This run uses the ASAP7 PDK with modified .lib files. The gates' delay, capacitance and power values were changed, so the results differ from those of the original ASAP7. The other PDK files (.lef, .gds, wire RC) are unchanged.

File: config.mk
export PLATFORM = asap7
export DESIGN_NAME = tl_execute
export DESIGN_NICKNAME = d
export VERILOG_FILES = /design/src/rtl/mips_pkg.sv /design/src/rtl/tl_execute_alu_core.sv /design/src/rtl/tl_execute.sv
export SDC_FILE = /design/constraint.sdc
export NUM_CORES = 1
export LEC_CHECK = 0
export ABC_AREA = 1
export ABC_CLOCK_PERIOD_IN_PS = 480
export BC_NLDM_LIB_FILES = /design/modified/asap7sc7p5t_AO_RVT_FF_nldm_211120.lib /design/modified/asap7sc7p5t_INVBUF_RVT_FF_nldm_220122.lib /design/modified/asap7sc7p5t_OA_RVT_FF_nldm_211120.lib /design/modified/asap7sc7p5t_SIMPLE_RVT_FF_nldm_211120.lib /design/modified/asap7sc7p5t_SEQ_RVT_FF_nldm_220123.lib
export BUFFER_PORTS_ARGS = -buffer_cell BUFx2_ASAP7_75t_R
export CORE_UTILIZATION = 47
export CORNER = BC
export CTS_CLUSTER_SIZE = 24
export DETAILED_ROUTE_END_ITERATION = 8
export PLACE_DENSITY = 0.68
export SKIP_LAST_GASP = 1
export SLEW_MARGIN = 20
export SYNTH_ARGS = -nofsm -noshare
export SYNTH_HDL_FRONTEND = slang
export SYNTH_SLANG_ARGS = --single-unit
File: constraint.sdc
# times in ps, capacitances in fF
create_clock -name i_clk -period 480 [get_ports i_clk]
set_input_delay 96 -clock i_clk [delete_from_list [all_inputs] [get_ports i_clk]]
set_output_delay 96 -clock i_clk [all_outputs]
set_load 5 [all_outputs]
File: src/rtl/mips_pkg.sv
// mips_pkg: shared ALU opcodes, execute-control bit positions and forwarding selects
package mips_pkg;
  localparam logic [3:0] ALU_ADD  = 4'd0;
  localparam logic [3:0] ALU_SUB  = 4'd1;
  localparam logic [3:0] ALU_AND  = 4'd2;
  localparam logic [3:0] ALU_OR   = 4'd3;
  localparam logic [3:0] ALU_XOR  = 4'd4;
  localparam logic [3:0] ALU_NOR  = 4'd5;
  localparam logic [3:0] ALU_SLT  = 4'd6;
  localparam logic [3:0] ALU_SLTU = 4'd7;
  localparam logic [3:0] ALU_SLL  = 4'd8;
  localparam logic [3:0] ALU_SRL  = 4'd9;
  localparam logic [3:0] ALU_SRA  = 4'd10;
  localparam logic [3:0] ALU_LUI  = 4'd11;
  localparam int EX_REGDST   = 0;
  localparam int EX_ALUSRC   = 1;
  localparam int EX_SHAMT    = 2;
  localparam int EX_ALUOP_LO = 3;
  localparam int EX_ALUOP_HI = 6;
  localparam int EX_LINK     = 7;
  localparam int EX_LINKRA   = 8;
  localparam logic [1:0] FWD_REG   = 2'b00;
  localparam logic [1:0] FWD_EXMEM = 2'b01;
  localparam logic [1:0] FWD_WB    = 2'b10;
  localparam logic [4:0] REG_RA = 5'd31;
endpackage

File: src/rtl/tl_execute_alu_core.sv
// alu_core: combinational MIPS ALU, shifts act on B by shamt
module alu_core
  import mips_pkg::*;
#(
  parameter int LEN = 32
) (
  input  logic [LEN-1:0] i_a,
  input  logic [LEN-1:0] i_b,
  input  logic [4:0]     i_shamt,
  input  logic [3:0]     i_op,
  output logic [LEN-1:0] o_result
);
  // Opcode decode; unused codes 12-15 yield zero
  always_comb begin
    o_result = '0;
    case (i_op)
      ALU_ADD:  o_result = i_a + i_b;
      ALU_SUB:  o_result = i_a - i_b;
      ALU_AND:  o_result = i_a & i_b;
      ALU_OR:   o_result = i_a | i_b;
      ALU_XOR:  o_result = i_a ^ i_b;
      ALU_NOR:  o_result = ~(i_a | i_b);
      ALU_SLT:  o_result = {{(LEN-1){1'b0}}, $signed(i_a) < $signed(i_b)};
      ALU_SLTU: o_result = {{(LEN-1){1'b0}}, i_a < i_b};
      ALU_SLL:  o_result = i_b << i_shamt;
      ALU_SRL:  o_result = i_b >> i_shamt;
      ALU_SRA:  o_result = $signed(i_b) >>> i_shamt;
      ALU_LUI:  o_result = {i_b[15:0], {(LEN-16){1'b0}}};
      default:  o_result = '0;
    endcase
  end
endmodule

File: src/rtl/tl_execute.sv
// tl_execute: EX stage with forwarding, ALU, link/destination select, branch target and EX/MEM register
module tl_execute
  import mips_pkg::*;
#(
  parameter int LEN                  = 32,
  parameter int NB_CTRL_WB           = 2,
  parameter int NB_CTRL_MEM          = 9,
  parameter int NB_CTRL_EX           = 9,
  parameter int NB_ADDRESS_REGISTROS = 5,
  parameter int NB_ALU_OP            = 4
) (
  input  logic                            i_clk,
  input  logic                            i_rst,
  input  logic [LEN-1:0]                  i_pc_plus4,
  input  logic [LEN-1:0]                  i_read_data1,
  input  logic [LEN-1:0]                  i_read_data2,
  input  logic [LEN-1:0]                  i_imm,
  input  logic [4:0]                      i_shamt,
  input  logic [NB_ADDRESS_REGISTROS-1:0] i_rt,
  input  logic [NB_ADDRESS_REGISTROS-1:0] i_rd,
  input  logic [NB_CTRL_EX-1:0]           i_ctrl_ex,
  input  logic [NB_CTRL_MEM-1:0]          i_ctrl_mem,
  input  logic [NB_CTRL_WB-1:0]           i_ctrl_wb,
  input  logic [1:0]                      i_fwd_a,
  input  logic [1:0]                      i_fwd_b,
  input  logic [LEN-1:0]                  i_wb_data,
  input  logic                            i_hold,
  input  logic                            i_flush,
  output logic [LEN-1:0]                  o_address,
  output logic [LEN-1:0]                  o_write_data,
  output logic                            o_alu_zero,
  output logic [LEN-1:0]                  o_branch_addr,
  output logic [NB_ADDRESS_REGISTROS-1:0] o_write_reg,
  output logic [NB_CTRL_MEM-1:0]          o_ctrl_mem,
  output logic [NB_CTRL_WB-1:0]           o_ctrl_wb
);
  logic [LEN-1:0]                  r_address, r_write_data, r_branch_addr;
  logic                            r_alu_zero;
  logic [NB_ADDRESS_REGISTROS-1:0] r_write_reg;
  logic [NB_CTRL_MEM-1:0]          r_ctrl_mem;
  logic [NB_CTRL_WB-1:0]           r_ctrl_wb;
  logic [LEN-1:0]                  w_a, w_fb, w_b, w_alu, w_result, w_branch;
  logic [4:0]                      w_shamt;
  logic [NB_ALU_OP-1:0]            w_op;
  logic [NB_ADDRESS_REGISTROS-1:0] w_write_reg;
  // Operand forwarding, operand/shift selection, link override and destination choice
  always_comb begin
    w_a = (i_fwd_a == FWD_EXMEM) ? r_address : (i_fwd_a == FWD_WB) ? i_wb_data : i_read_data1;
    w_fb = (i_fwd_b == FWD_EXMEM) ? r_address : (i_fwd_b == FWD_WB) ? i_wb_data : i_read_data2;
    w_b = i_ctrl_ex[EX_ALUSRC] ? i_imm : w_fb;
    w_shamt = i_ctrl_ex[EX_SHAMT] ? i_shamt : w_a[4:0];
    w_op = i_ctrl_ex[EX_ALUOP_HI:EX_ALUOP_LO];
    w_result = i_ctrl_ex[EX_LINK] ? i_pc_plus4 : w_alu;
    w_write_reg = i_ctrl_ex[EX_LINKRA] ? NB_ADDRESS_REGISTROS'(REG_RA) :
                  i_ctrl_ex[EX_REGDST] ? i_rd : i_rt;
    w_branch = i_pc_plus4 + (i_imm << 2);
  end
  alu_core #(.LEN(LEN)) u_alu (
    .i_a     (w_a),
    .i_b     (w_b),
    .i_shamt (w_shamt),
    .i_op    (w_op),
    .o_result(w_alu)
  );
  // EX/MEM register: flush loads data but zeroes control, hold freezes everything
  always_ff @(posedge i_clk) begin
    if (!i_rst) begin
      r_address     <= '0;
      r_write_data  <= '0;
      r_alu_zero    <= 1'b0;
      r_branch_addr <= '0;
      r_write_reg   <= '0;
      r_ctrl_mem    <= '0;
      r_ctrl_wb     <= '0;
    end else if (i_flush || !i_hold) begin
      r_address     <= w_result;
      r_write_data  <= w_fb;
      r_alu_zero    <= (w_result == '0);
      r_branch_addr <= w_branch;
      r_write_reg   <= w_write_reg;
      r_ctrl_mem    <= i_flush ? '0 : i_ctrl_mem;
      r_ctrl_wb     <= i_flush ? '0 : i_ctrl_wb;
    end
  end
  assign o_address     = r_address;
  assign o_write_data  = r_write_data;
  assign o_alu_zero    = r_alu_zero;
  assign o_branch_addr = r_branch_addr;
  assign o_write_reg   = r_write_reg;
  assign o_ctrl_mem    = r_ctrl_mem;
  assign o_ctrl_wb     = r_ctrl_wb;
endmodule
File: asap7_excerpts/config.mk
# Excerpt of asap7/config.mk
# The design's config.mk overrides what is set with ?=.
export DONT_USE_CELLS          = *x1p*_ASAP7* *xp*_ASAP7*
export DONT_USE_CELLS          += SDF* ICG*
export IO_PLACER_H             ?= M4
export IO_PLACER_V             ?= M5
export MIN_ROUTING_LAYER       ?= M2
export MIN_CLK_ROUTING_LAYER   ?= M4
export MAX_ROUTING_LAYER       ?= M7
File: asap7_excerpts/tech.lef
# Excerpt of asap7/lef/asap7_tech_1x_201209.lef
LAYER M1
  TYPE ROUTING ;
  DIRECTION VERTICAL ;
  PITCH 0.036 ;
  WIDTH 0.018 ;
END M1
LAYER M2
  TYPE ROUTING ;
  DIRECTION HORIZONTAL ;
  WIDTH 0.018 ;
  PITCH 0.045 0.036 ;
END M2
LAYER M3
  TYPE ROUTING ;
  DIRECTION VERTICAL ;
  PITCH 0.036 ;
  WIDTH 0.018 ;
END M3
LAYER M4
  TYPE ROUTING ;
  DIRECTION HORIZONTAL ;
  PITCH 0.048 ;
  WIDTH 0.024 ;
END M4
LAYER M5
  TYPE ROUTING ;
  DIRECTION VERTICAL ;
  PITCH 0.048 ;
  WIDTH 0.024 ;
END M5
LAYER M6
  TYPE ROUTING ;
  DIRECTION HORIZONTAL ;
  PITCH 0.064 ;
  WIDTH 0.032 ;
END M6
LAYER M7
  TYPE ROUTING ;
  DIRECTION VERTICAL ;
  PITCH 0.064 ;
  WIDTH 0.032 ;
  TYPE ROUTING ;
  DIRECTION VERTICAL ;
END M7
# Excerpt of asap7/lef/asap7sc7p5t_28_R_1x_220121a.lef
SITE asap7sc7p5t
  CLASS CORE ;
  SIZE 0.054 BY 0.270 ;
END asap7sc7p5t
File: asap7_excerpts/setRC.tcl
# Excerpt of asap7/setRC.tcl
# kohm/um and fF/um, for estimates until the routed wires are extracted.
set_layer_rc -layer M2 -resistance 4.62311E-02 -capacitance 1.84542E-01
set_layer_rc -layer M3 -resistance 3.63251E-02 -capacitance 1.53955E-01
set_layer_rc -layer M4 -resistance 2.03083E-02 -capacitance 1.89434E-01
set_layer_rc -layer M5 -resistance 1.93005E-02 -capacitance 1.71593E-01
set_layer_rc -layer M6 -resistance 1.18619E-02 -capacitance 1.76146E-01
set_layer_rc -layer M7 -resistance 1.25311E-02 -capacitance 1.47030E-01
set_wire_rc -signal -resistance 3.23151E-02 -capacitance 1.73323E-01
set_wire_rc -clock -resistance 5.13971E-02 -capacitance 1.44549E-01
File: asap7_excerpts/modified/cells.lib
/* modified .lib: these are not the original PDK's values */
/* Excerpt of the modified library that the flow read. Cells: for some kinds of gate, the type with
   the most instances after synthesis. Some cells of the worst setup path after layout are included.
   Delay tables are given for some arcs of that path, cut to the rows and columns near its slews and
   loads. Of an arc's conditions, only those that set its delay on the path are kept. Further tables
   are examples, with their first few index points only. Units and nominal conditions, the same in
   each file, are given once. Other cells, attributes and tables are omitted. */
/* /design/modified/asap7sc7p5t_AO_RVT_FF_nldm_211120.lib (modified) */
library (asap7sc7p5t_AO_RVT_FF_nldm_211120) {
  delay_model : table_lookup;
  capacitive_load_unit (1,ff);
  leakage_power_unit : "1pW";
  time_unit : "1ps";
  voltage_unit : "1V";
  input_threshold_pct_fall : 50;
  input_threshold_pct_rise : 50;
  nom_voltage : 0.77;
  output_threshold_pct_fall : 50;
  output_threshold_pct_rise : 50;
  slew_lower_threshold_pct_fall : 10;
  slew_lower_threshold_pct_rise : 10;
  slew_upper_threshold_pct_fall : 90;
  slew_upper_threshold_pct_rise : 90;
  lu_table_template (delay_template_7x7_x1) {
    variable_1 : input_net_transition;
    variable_2 : total_output_net_capacitance;
  }
  power_lut_template (power_template_7x7_x1) {
    variable_1 : input_transition_time;
    variable_2 : total_output_net_capacitance;
  }
  cell (AOI21x1_ASAP7_75t_R) {
    area : 0.11664;
    leakage_power () {
      value : 113.918;
    }
    pin (Y) {
      direction : output;
      function : "(!A1 * !B) + (!A2 * !B)";
      timing () {
        related_pin : "A1";
        timing_sense : negative_unate;
        timing_type : combinational;
        cell_rise (delay_template_7x7_x1) {
          index_1 ("10, 20");
          index_2 ("0.72, 1.44, 2.88");
          values ( \
            "6.85127, 8.55856, 11.8112", \
            "8.09298, 10.1059, 13.7095" \
          );
        }
      }
      internal_power () {
        related_pin : "B";
        when : "(!A1 * !A2)";
        rise_power (power_template_7x7_x1) {
          index_1 ("5, 10");
          index_2 ("0.36, 0.72, 1.44");
          values ( \
            "0.198128, 0.201045, 0.204077", \
            "0.194794, 0.196412, 0.199267" \
          );
        }
      }
    }
    pin (A1) {
      direction : input;
      capacitance : 1.35137;
      rise_capacitance : 1.33338;
      fall_capacitance : 1.35137;
    }
    pin (A2) {
      direction : input;
      capacitance : 1.18785;
      rise_capacitance : 1.18684;
      fall_capacitance : 1.18785;
    }
    pin (B) {
      direction : input;
      capacitance : 1.35337;
      rise_capacitance : 1.35337;
      fall_capacitance : 1.35065;
    }
  }
}
/* /design/modified/asap7sc7p5t_INVBUF_RVT_FF_nldm_220122.lib (modified) */
library (asap7sc7p5t_INVBUF_RVT_FF_nldm_211120) {
  lu_table_template (delay_template_7x7_x1) {
    variable_1 : input_net_transition;
    variable_2 : total_output_net_capacitance;
  }
  cell (BUFx2_ASAP7_75t_R) {
    area : 0.0729;
    leakage_power () {
      value : 96.5462;
    }
    pin (Y) {
      direction : output;
      function : "A";
      timing () {
        related_pin : "A";
        timing_sense : positive_unate;
        timing_type : combinational;
        cell_fall (delay_template_7x7_x1) {
          index_1 ("5, 10");
          index_2 ("5.76, 11.52");
          values ( \
            "20.3921, 27.6812", \
            "22.0829, 29.3698" \
          );
        }
      }
    }
    pin (A) {
      direction : input;
      capacitance : 0.750155;
      rise_capacitance : 0.750155;
      fall_capacitance : 0.749718;
    }
  }
  cell (INVx1_ASAP7_75t_R) {
    area : 0.04374;
    leakage_power () {
      value : 68.494;
    }
    pin (Y) {
      direction : output;
      function : "!A";
      timing () {
        related_pin : "A";
        timing_sense : negative_unate;
        timing_type : combinational;
        cell_rise (delay_template_7x7_x1) {
          index_1 ("5, 10, 20, 40");
          index_2 ("0.72, 1.44, 2.88, 5.76");
          values ( \
            "4.37585, 6.03971, 9.29781, 15.724", \
            "5.62111, 7.45655, 10.7, 17.1596", \
            "7.38339, 9.82141, 13.6632, 20.1262", \
            "9.84521, 13.0783, 18.2246, 26.0173" \
          );
        }
      }
    }
    pin (A) {
      direction : input;
      capacitance : 0.690553;
      rise_capacitance : 0.690515;
      fall_capacitance : 0.690553;
    }
  }
}
/* /design/modified/asap7sc7p5t_OA_RVT_FF_nldm_211120.lib (modified) */
library (asap7sc7p5t_OA_RVT_FF_nldm_211120) {
  lu_table_template (delay_template_7x7_x1) {
    variable_1 : input_net_transition;
    variable_2 : total_output_net_capacitance;
  }
  cell (OA21x2_ASAP7_75t_R) {
    area : 0.10206;
    leakage_power () {
      value : 142.072;
    }
    pin (Y) {
      direction : output;
      function : "(A1 * B) + (A2 * B)";
    }
    pin (A1) {
      direction : input;
      capacitance : 0.890434;
      rise_capacitance : 0.878573;
      fall_capacitance : 0.890434;
    }
    pin (A2) {
      direction : input;
      capacitance : 0.933826;
      rise_capacitance : 0.933826;
      fall_capacitance : 0.933726;
    }
    pin (B) {
      direction : input;
      capacitance : 0.916302;
      rise_capacitance : 0.916302;
      fall_capacitance : 0.906123;
    }
  }
  cell (OAI21x1_ASAP7_75t_R) {
    area : 0.11664;
    pin (Y) {
      direction : output;
      function : "(!A1 * !A2) + (!B)";
      timing () {
        related_pin : "B";
        timing_sense : negative_unate;
        timing_type : combinational;
        when : "(!A1 * A2)";
        cell_fall (delay_template_7x7_x1) {
          index_1 ("10, 20");
          index_2 ("1.44, 2.88");
          values ( \
            "9.27358, 12.1747", \
            "11.6215, 15.0811" \
          );
        }
      }
    }
    pin (A1) {
      direction : input;
      capacitance : 1.78446;
      rise_capacitance : 1.78446;
      fall_capacitance : 1.76388;
    }
    pin (A2) {
      direction : input;
      capacitance : 1.55364;
      rise_capacitance : 1.55176;
      fall_capacitance : 1.55364;
    }
    pin (B) {
      direction : input;
      capacitance : 1.9856;
      rise_capacitance : 1.98471;
      fall_capacitance : 1.9856;
    }
  }
}
/* /design/modified/asap7sc7p5t_SIMPLE_RVT_FF_nldm_211120.lib (modified) */
library (asap7sc7p5t_SIMPLE_RVT_FF_nldm_250407) {
  lu_table_template (delay_template_7x7) {
    variable_1 : input_net_transition;
    variable_2 : total_output_net_capacitance;
  }
  power_lut_template (power_template_7x7) {
    variable_1 : input_transition_time;
    variable_2 : total_output_net_capacitance;
  }
  cell (AND2x2_ASAP7_75t_R) {
    area : 0.08748;
    cell_leakage_power : 145.309;
    leakage_power () {
      value : 145.309;
    }
    pin (Y) {
      direction : output;
      function : "(A * B)";
      timing () {
        related_pin : "A";
        timing_sense : positive_unate;
        timing_type : combinational;
        cell_rise (delay_template_7x7) {
          index_1 ("5, 10");
          index_2 ("1.44, 2.88, 5.76");
          values ( \
            "13.7802, 16.1398, 20.2101", \
            "14.7, 17.0573, 21.1223" \
          );
        }
      }
    }
    pin (A) {
      direction : input;
      capacitance : 0.752151;
      rise_capacitance : 0.752151;
      fall_capacitance : 0.737134;
    }
    pin (B) {
      direction : input;
      capacitance : 0.767425;
      rise_capacitance : 0.766265;
      fall_capacitance : 0.767425;
    }
  }
  cell (FAx1_ASAP7_75t_R) {
    area : 0.20412;
    pin (CON) {
      direction : output;
      function : "(!A * !B) + (!A * !CI) + (!B * !CI)";
      timing () {
        related_pin : "A";
        timing_sense : negative_unate;
        timing_type : combinational;
        when : "(!B * CI)";
        cell_fall (delay_template_7x7) {
          index_1 ("10, 20, 40");
          index_2 ("1.44, 2.88");
          values ( \
            "11.6852, 16.1753", \
            "13.2273, 17.7215", \
            "15.6128, 20.553" \
          );
        }
      }
    }
    pin (SN) {
      direction : output;
      function : "(A * B * !CI) + (A * !B * CI) + (!A * B * CI) + (!A * !B * !CI)";
    }
    pin (A) {
      direction : input;
      capacitance : 2.5541;
      rise_capacitance : 2.5541;
      fall_capacitance : 2.55175;
    }
    pin (B) {
      direction : input;
      capacitance : 2.80247;
      rise_capacitance : 2.79839;
      fall_capacitance : 2.80247;
    }
    pin (CI) {
      direction : input;
      capacitance : 2.06411;
      rise_capacitance : 2.0613;
      fall_capacitance : 2.06411;
    }
  }
  cell (MAJx2_ASAP7_75t_R) {
    area : 0.13122;
    cell_leakage_power : 198.575;
    leakage_power () {
      value : 198.575;
    }
    pin (Y) {
      direction : output;
      function : "(A * B) + (A * C) + (B * C)";
    }
    pin (A) {
      direction : input;
      capacitance : 0.825111;
      rise_capacitance : 0.825111;
      fall_capacitance : 0.824729;
    }
    pin (B) {
      direction : input;
      capacitance : 1.56337;
      rise_capacitance : 1.54956;
      fall_capacitance : 1.56337;
    }
    pin (C) {
      direction : input;
      capacitance : 1.34632;
      rise_capacitance : 1.34314;
      fall_capacitance : 1.34632;
    }
  }
  cell (NAND2x1_ASAP7_75t_R) {
    area : 0.08748;
    cell_leakage_power : 94.1994;
    leakage_power () {
      value : 94.1994;
    }
    pin (Y) {
      direction : output;
      function : "(!A) + (!B)";
      timing () {
        related_pin : "A";
        timing_sense : negative_unate;
        timing_type : combinational;
        cell_rise (delay_template_7x7) {
          index_1 ("5, 10, 20");
          index_2 ("0.72, 1.44");
          values ( \
            "8.45288, 10.6353", \
            "10.2394, 12.4349", \
            "13.4008, 16.0131" \
          );
        }
      }
    }
    pin (A) {
      direction : input;
      capacitance : 1.11135;
      rise_capacitance : 1.11135;
      fall_capacitance : 1.07667;
    }
    pin (B) {
      direction : input;
      capacitance : 1.11297;
      rise_capacitance : 1.11131;
      fall_capacitance : 1.11297;
    }
  }
  cell (NOR2x1_ASAP7_75t_R) {
    area : 0.08748;
    cell_leakage_power : 61.4697;
    leakage_power () {
      value : 61.4697;
    }
    pin (Y) {
      direction : output;
      function : "(!A * !B)";
      timing () {
        related_pin : "A";
        timing_sense : negative_unate;
        timing_type : combinational;
        cell_fall (delay_template_7x7) {
          index_1 ("5, 10, 20, 40, 80");
          index_2 ("0.72, 1.44");
          values ( \
            "6.47888, 8.13835", \
            "7.88137, 9.55724", \
            "10.0147, 12.1391", \
            "12.8913, 15.687", \
            "16.7976, 20.3891" \
          );
        }
      }
      internal_power () {
        related_pin : "B";
        rise_power (power_template_7x7) {
          index_1 ("5, 10");
          index_2 ("0.72, 1.44");
          values ( \
            "0.582777, 0.596245", \
            "0.567803, 0.578972" \
          );
        }
      }
    }
    pin (A) {
      direction : input;
      capacitance : 1.11123;
      rise_capacitance : 1.07381;
      fall_capacitance : 1.11123;
    }
    pin (B) {
      direction : input;
      capacitance : 1.12627;
      rise_capacitance : 1.12627;
      fall_capacitance : 1.12427;
    }
  }
  cell (OR2x2_ASAP7_75t_R) {
    area : 0.08748;
    cell_leakage_power : 169.81;
    leakage_power () {
      value : 169.81;
    }
    pin (Y) {
      direction : output;
      function : "(A) + (B)";
      timing () {
        related_pin : "A";
        timing_sense : positive_unate;
        timing_type : combinational;
        cell_rise (delay_template_7x7) {
          index_1 ("5, 10, 20");
          index_2 ("1.44, 2.88");
          values ( \
            "15.4264, 17.9701", \
            "17.112, 19.6491", \
            "20.2888, 22.8258" \
          );
        }
      }
    }
    pin (A) {
      direction : input;
      capacitance : 0.803767;
      rise_capacitance : 0.786115;
      fall_capacitance : 0.803767;
    }
    pin (B) {
      direction : input;
      capacitance : 0.800859;
      rise_capacitance : 0.800859;
      fall_capacitance : 0.800059;
    }
  }
  cell (XOR2x2_ASAP7_75t_R) {
    area : 0.16038;
    cell_leakage_power : 186.11;
    leakage_power () {
      value : 186.11;
    }
    pin (Y) {
      direction : output;
      function : "(A * !B) + (!A * B)";
      timing () {
        related_pin : "A";
        timing_sense : non_unate;
        timing_type : combinational;
        cell_rise (delay_template_7x7) {
          index_1 ("5, 10, 20");
          index_2 ("1.44, 2.88, 5.76");
          values ( \
            "20.6544, 22.966, 26.901", \
            "21.9664, 24.2817, 28.2159", \
            "24.2481, 26.5654, 30.502" \
          );
        }
      }
    }
    pin (A) {
      direction : input;
      capacitance : 1.33441;
      rise_capacitance : 1.23108;
      fall_capacitance : 1.33441;
    }
    pin (B) {
      direction : input;
      capacitance : 1.44953;
      rise_capacitance : 1.44953;
      fall_capacitance : 1.44077;
    }
  }
}
/* /design/modified/asap7sc7p5t_SEQ_RVT_FF_nldm_220123.lib (modified) */
library (asap7sc7p5t_SEQ_RVT_FF_nldm_220123) {
  lu_table_template (delay_template_7x7) {
    variable_1 : input_net_transition;
    variable_2 : total_output_net_capacitance;
  }
  power_lut_template (passive_power_template_7x1) {
    variable_1 : input_transition_time;
  }
  cell (DFFHQNx1_ASAP7_75t_R) {
    area : 0.2916;
    leakage_power () {
      value : 248.652;
    }
    pin (QN) {
      direction : output;
      function : "IQN";
      timing () {
        related_pin : "CLK";
        timing_sense : non_unate;
        timing_type : rising_edge;
        cell_rise (delay_template_7x7) {
          index_1 ("5, 10");
          index_2 ("0.72, 1.44, 2.88");
          values ( \
            "21.2656, 23.3643, 26.7957", \
            "22.2565, 24.3302, 27.7655" \
          );
        }
      }
    }
    pin (CLK) {
      direction : input;
      capacitance : 0.699493;
      rise_capacitance : 0.693382;
      fall_capacitance : 0.699493;
      internal_power () {
        when : "(!D * !QN)";
        fall_power (passive_power_template_7x1) {
          index_1 ("5, 10");
          values ( \
            "0.518256, 0.514073" \
          );
        }
      }
    }
    pin (D) {
      direction : input;
      capacitance : 0.832609;
      rise_capacitance : 0.832609;
      fall_capacitance : 0.829803;
    }
    ff (IQN,IQNN) {
      clocked_on : "CLK";
      next_state : "!D";
    }
  }
}
# results with the modified .lib
# Cells and area after synthesis, for the excerpt's cell types
[synth_cell_usage]
columns = ["lib_cell", "n", "total_area_um2"]
rows = [
  ["NOR2x1", 542, 47.414],
  ["INVx1", 511, 22.351],
  ["AOI21x1", 481, 56.104],
  ["OA21x2", 274, 27.964],
  ["NAND2x1", 256, 22.395],
  ["AND2x2", 154, 13.472],
  ["OAI21x1", 149, 17.379],
  ["DFFHQNx1", 113, 32.951],
  ["BUFx2", 107, 7.800],
  ["XOR2x2", 65, 10.425],
  ["MAJx2", 28, 3.674],
  ["OR2x2", 9, 0.787],
  ["FAx1", 4, 0.816],
  ["other types (29)", 567, 63.613],
  ["total", 3260, 327.146],
]

# Worst setup path after layout, arc by arc
# With extracted wires. A load is pins plus wire; the timer also models wire resistance, so a delay can differ from the table's value at that load.
[layout_path_start]
path_type = "input to register"
input_arrival_ps = 96.0
[layout_path_arcs]
columns = ["lib_cell", "arc", "edges", "input_wire_delay_ps", "in_slew_ps", "load_fF", "cell_delay_ps"]
rows = [
  ["BUFx2", "A -> Y", "fall -> fall", 0.1, 0.5, 5.93, 18.6],
  ["BUFx6f", "A -> Y", "fall -> fall", 0.6, 19.8, 27.79, 22.9],
  ["OA21x2", "A2 -> Y", "fall -> fall", 17.1, 60.0, 0.71, 27.8],
  ["INVx1", "A -> Y", "fall -> rise", 0.0, 7.9, 1.31, 6.5],
  ["AOI21x1", "A2 -> Y", "rise -> fall", 0.1, 8.7, 3.14, 9.8],
  ["AOI21x1", "A2 -> Y", "fall -> rise", 0.2, 17.8, 6.33, 20.5],
  ["NOR2x1", "B -> Y", "rise -> fall", 2.0, 39.1, 1.74, 14.4],
  ["INVx1", "A -> Y", "fall -> rise", 0.0, 16.9, 2.67, 12.1],
  ["FAx1", "A -> CON", "rise -> fall", 0.2, 16.9, 1.72, 13.6],
  ["INVx1", "A -> Y", "fall -> rise", 0.1, 24.0, 3.02, 14.8],
  ["OAI21x1", "B -> Y", "rise -> fall", 0.2, 19.9, 2.18, 13.3],
  ["AOI21x1", "A2 -> Y", "fall -> rise", 0.2, 16.6, 5.24, 18.4],
  ["(+3 left out)", "n/a", "n/a", "n/a", "n/a", "n/a", "n/a"],
  ["NOR2x1", "B -> Y", "fall -> rise", 0.5, 16.1, 3.94, 16.3],
  ["NOR2x1", "A -> Y", "rise -> fall", 0.8, 26.2, 1.29, 12.7],
  ["AOI21x1", "A2 -> Y", "fall -> rise", 0.1, 13.7, 1.26, 9.3],
  ["AOI21x1", "A2 -> Y", "rise -> fall", 0.1, 23.2, 2.75, 11.3],
  ["AOI21x1", "A1 -> Y", "fall -> rise", 0.5, 16.0, 2.50, 11.9],
  ["NOR2x1", "B -> Y", "rise -> fall", 0.2, 21.4, 1.17, 9.8],
  ["NAND2x1", "B -> Y", "fall -> rise", 0.1, 11.9, 1.42, 11.3],
  ["NOR2x1", "A -> Y", "rise -> fall", 0.2, 15.6, 1.26, 10.5],
  ["NAND2x1", "A -> Y", "fall -> rise", 0.1, 11.4, 1.15, 12.0],
  ["NOR2x1", "B -> Y", "rise -> fall", 0.1, 13.8, 1.34, 8.9],
  ["AOI21x1", "A2 -> Y", "fall -> rise", 0.1, 12.0, 1.19, 8.8],
  ["NOR2x1", "B -> Y", "rise -> fall", 0.1, 16.5, 0.90, 8.2],
]
[layout_path_end]
arrival_time_ps = 487.6
required_time_ps = 539.4
slack_ps = 51.7

# results with the modified .lib
==> metrics.txt <==
# fillers=4116; max_cap viols=0; starting density of the core=47.4%; Setup TNS=0 ps; worst hold path class=reg -> reg; largest buffer count on any clock path=2; highest clock rate=2340 MHz; post-synthesis sequential area ratio=10.1%; Final Hold Fails=0; #FFs+latches synth=113; number of global-route vias before repair=27853; GRT Total Usage=about 17%; Die ar.=806 µm²; Via density=roughly 7.5; routed via count=31819; Crit. End Element=register; Worst Path Required=539 ps; endpoints failing setup=0; mean area per synthesized cell=0.100 µm²; port buffer count=around 320; Clock Pin Slew Worst Setup and Hold Paths=11 ps; DRT Pass-1 Iters=4; Worst Skew=7.51 ps; synth warn=1; min-delay src=o_write_reg[4]; gp weighted congestion=0.686; nets=4189; Critical Setup Path Class=in -> reg; TritonCTS clock tree=done; launch point of the worst reg-to-reg path=o_address[0]; Worst EP arrival=488 ps; antenna-violating nets left=0; core outline area=a little under 700 µm²; Layout area overhead=23.9%; DP Cell Count=around 4200; CTS Hold Buffers Added=0; Worst-Skew Late Latency=around 72 ps; cts bufs inserted=17; cell area power density=6840 nW/µm²; CTS sink cnt=roughly 110; leakage=348 nW; Worst Setup SP=i_fwd_b[0]; largest net degree at the start of global routing=70; Ant. Diodes=0; Layout Cells excl Fill=between 4000 and 5000; mapped cell area=327 µm²; Die Width=28.4 µm; H-Tree Depth=4; max-slew violations=0; Worst-Margin Slew=roughly 250 ps; max_slew headroom=roughly 22%; Congestion Overflow GR=0; initial drt markers=388; DRC violations left=0; WL per Instance=2.73 µm; worst vdd ir=7.00 mV; first-pass GRT wire length=roughly 16 mm; CP Max Fanout=24; RSZ-0062 raised after global routing=false; synth unique cells=42; cells after synthesis=3260; I/O pin cnt=316; Die H=about 28 µm; Post-CTS Setup Inserts=0; # rows=97; post-CTS sizing=0; Tmin final=428 ps; status=finished, final reports clean; DPL Wire Length=10.2 mm; syn_nets=about 3500; root buf cell=BUFx8; startpoint types=input port; fraction of layout cells with a size suffix above 1=38.1%; fin crit share=89.2%; WL final=between 10 and 15 mm
==> Yosys cell counts <==
library cell	instances	share of area (%)
OR4x1	3	0.094
AO21x2	1	0.031
AO21x1	230	6.2
XNOR2x2	11	0.54
OA22x2	6	0.27
XOR2x2	65	3.2
AO22x1	2	0.080
OR3x1	4	0.11
MAJx2	28	1.1
NOR2x1	542	14
INVx3	1	0.022
NAND2x1	256	6.8
AOI211x1	17	0.91
AO221x1	8	0.36
OA211x2	5	0.18
BUFx3	21	0.56
BUFx6f	8	0.36
NOR2x2	38	1.7
BUFx2	107	2.4
NOR3x1	14	0.69
AO211x2	1	0.071
INVx4	1	0.027
AND5x1	1	0.036
AOI22x1	13	0.58
NAND3x1	30	1.5
AO31x2	6	0.43
OR2x2	9	0.24
OAI22x1	1	0.045
OA21x2	274	8.5
FAx1	4	0.25
NAND2x2	26	1.2
DFFHQNx1	113	10
INVx2	18	0.32
INVx1	511	6.8
XOR2x1	2	0.11
AOI21x1	481	17
AND3x1	72	1.9
BUFx4f	6	0.21
AND2x2	154	4.1
OAI21x1	149	5.3
AOI221x1	12	0.75
AND4x1	9	0.28
==> through the flow <==
stage          hold slack, ps  setup WS (ps)  utilization, %  total power [mW]  area (µm²)
6_report                 29.5           51.7            58.7              2.77         405
5_1_grt                  30.5           43.3            58.7              2.84         405
4_1_cts                  29.7           61.6            58.7              2.75         405
3_5_place_dp             28.9          -5.67            57.5              2.20         397
3_3_place_gp             29.2          -3.12            57.5              2.19         397
2_1_floorplan            28.1           25.3               -              1.69         327
==> path summary, 6_finish.rpt <==
check | depth (start not counted) | end | slack (ps)
max reg2reg | 23 | o_alu_zero | 114
min | 1 | o_write_reg[4] | 30
min reg2reg | 1 | o_write_reg[4] | 30
max | 27 | o_alu_zero | 52
==> cells in the final DEF, fill, tap and decap left out, types with 28 or more instances in the layout <==
master    count
MAJx2        28
OA21x2      274
DFFHQNx1    113
BUFx2       315
INVx1       510
XOR2x2       65
NAND3x1      30
NAND2x1     256
NOR2x1      541
AOI21x1     481
BUFx6f       75
AO21x1      230
AND3x1       72
BUFx3       455
NOR2x2       39
AND2x2      154
OAI21x1     149
==> worst max-delay path, cell delays in order <==
cell,delay [ps]
BUFx2,19
BUFx6f,23
OA21x2,28
INVx1,6
AOI21x1,10
AOI21x1,20
NOR2x1,14
INVx1,12
FAx1,14
INVx1,15
OAI21x1,13
AOI21x1,18
AOI21x1,17
NOR2x2,14
NOR2x2,11
NOR2x1,16
NOR2x1,13
AOI21x1,9
AOI21x1,11
AOI21x1,12
NOR2x1,10
NAND2x1,11
NOR2x1,10
NAND2x1,12
NOR2x1,9
AOI21x1,9
NOR2x1,8
==> cell families after synthesis <==
| logic type | count (synthesis) | share of synthesized area, % |
|---|---|---|
| buffers and inverters | 673 | 10.7 |
| AOI/OAI and AO/OA | 1206 | 40.9 |
| adders and majority gates | 32 | 1.37 |
| xor gates and xnor gates | 78 | 3.83 |
| DFF | 113 | 10.1 |
| and+or+nand+nor | 1158 | 33.1 |
==> routing by layer <==
layer	track usage [%]	wire, µm	up-vias
M2	37.4	3710	16919
M7	0.216	17	-
M1	-	-	12023
M5	4.51	495	6
M6	0.0464	3	4
M3	33.6	5380	2540
M4	6.31	1950	327
==> power breakdown <==
group	total, mW	switching [mW]	internal (mW)
clock network	0.555	0.270	0.286
logic	1.92	1.27	0.646
registers	0.299	0.0150	0.284
total	2.77	1.56	1.22
==> cell type report <==
type	instances	area [µm²]	area share [%]
Inverter	531	23.6	5.82
Clock buffer	18	5.74	1.42
Tap cell	243	7.09	1.75
Sequential cell	113	33.0	8.13
Multi-Input combinational cell	2474	259	63.9
Timing Repair Buffer	845	73.7	18.2
Clock inverter	14	3.13	0.773
No activity file was read; power rests on OpenSTA's default activity.
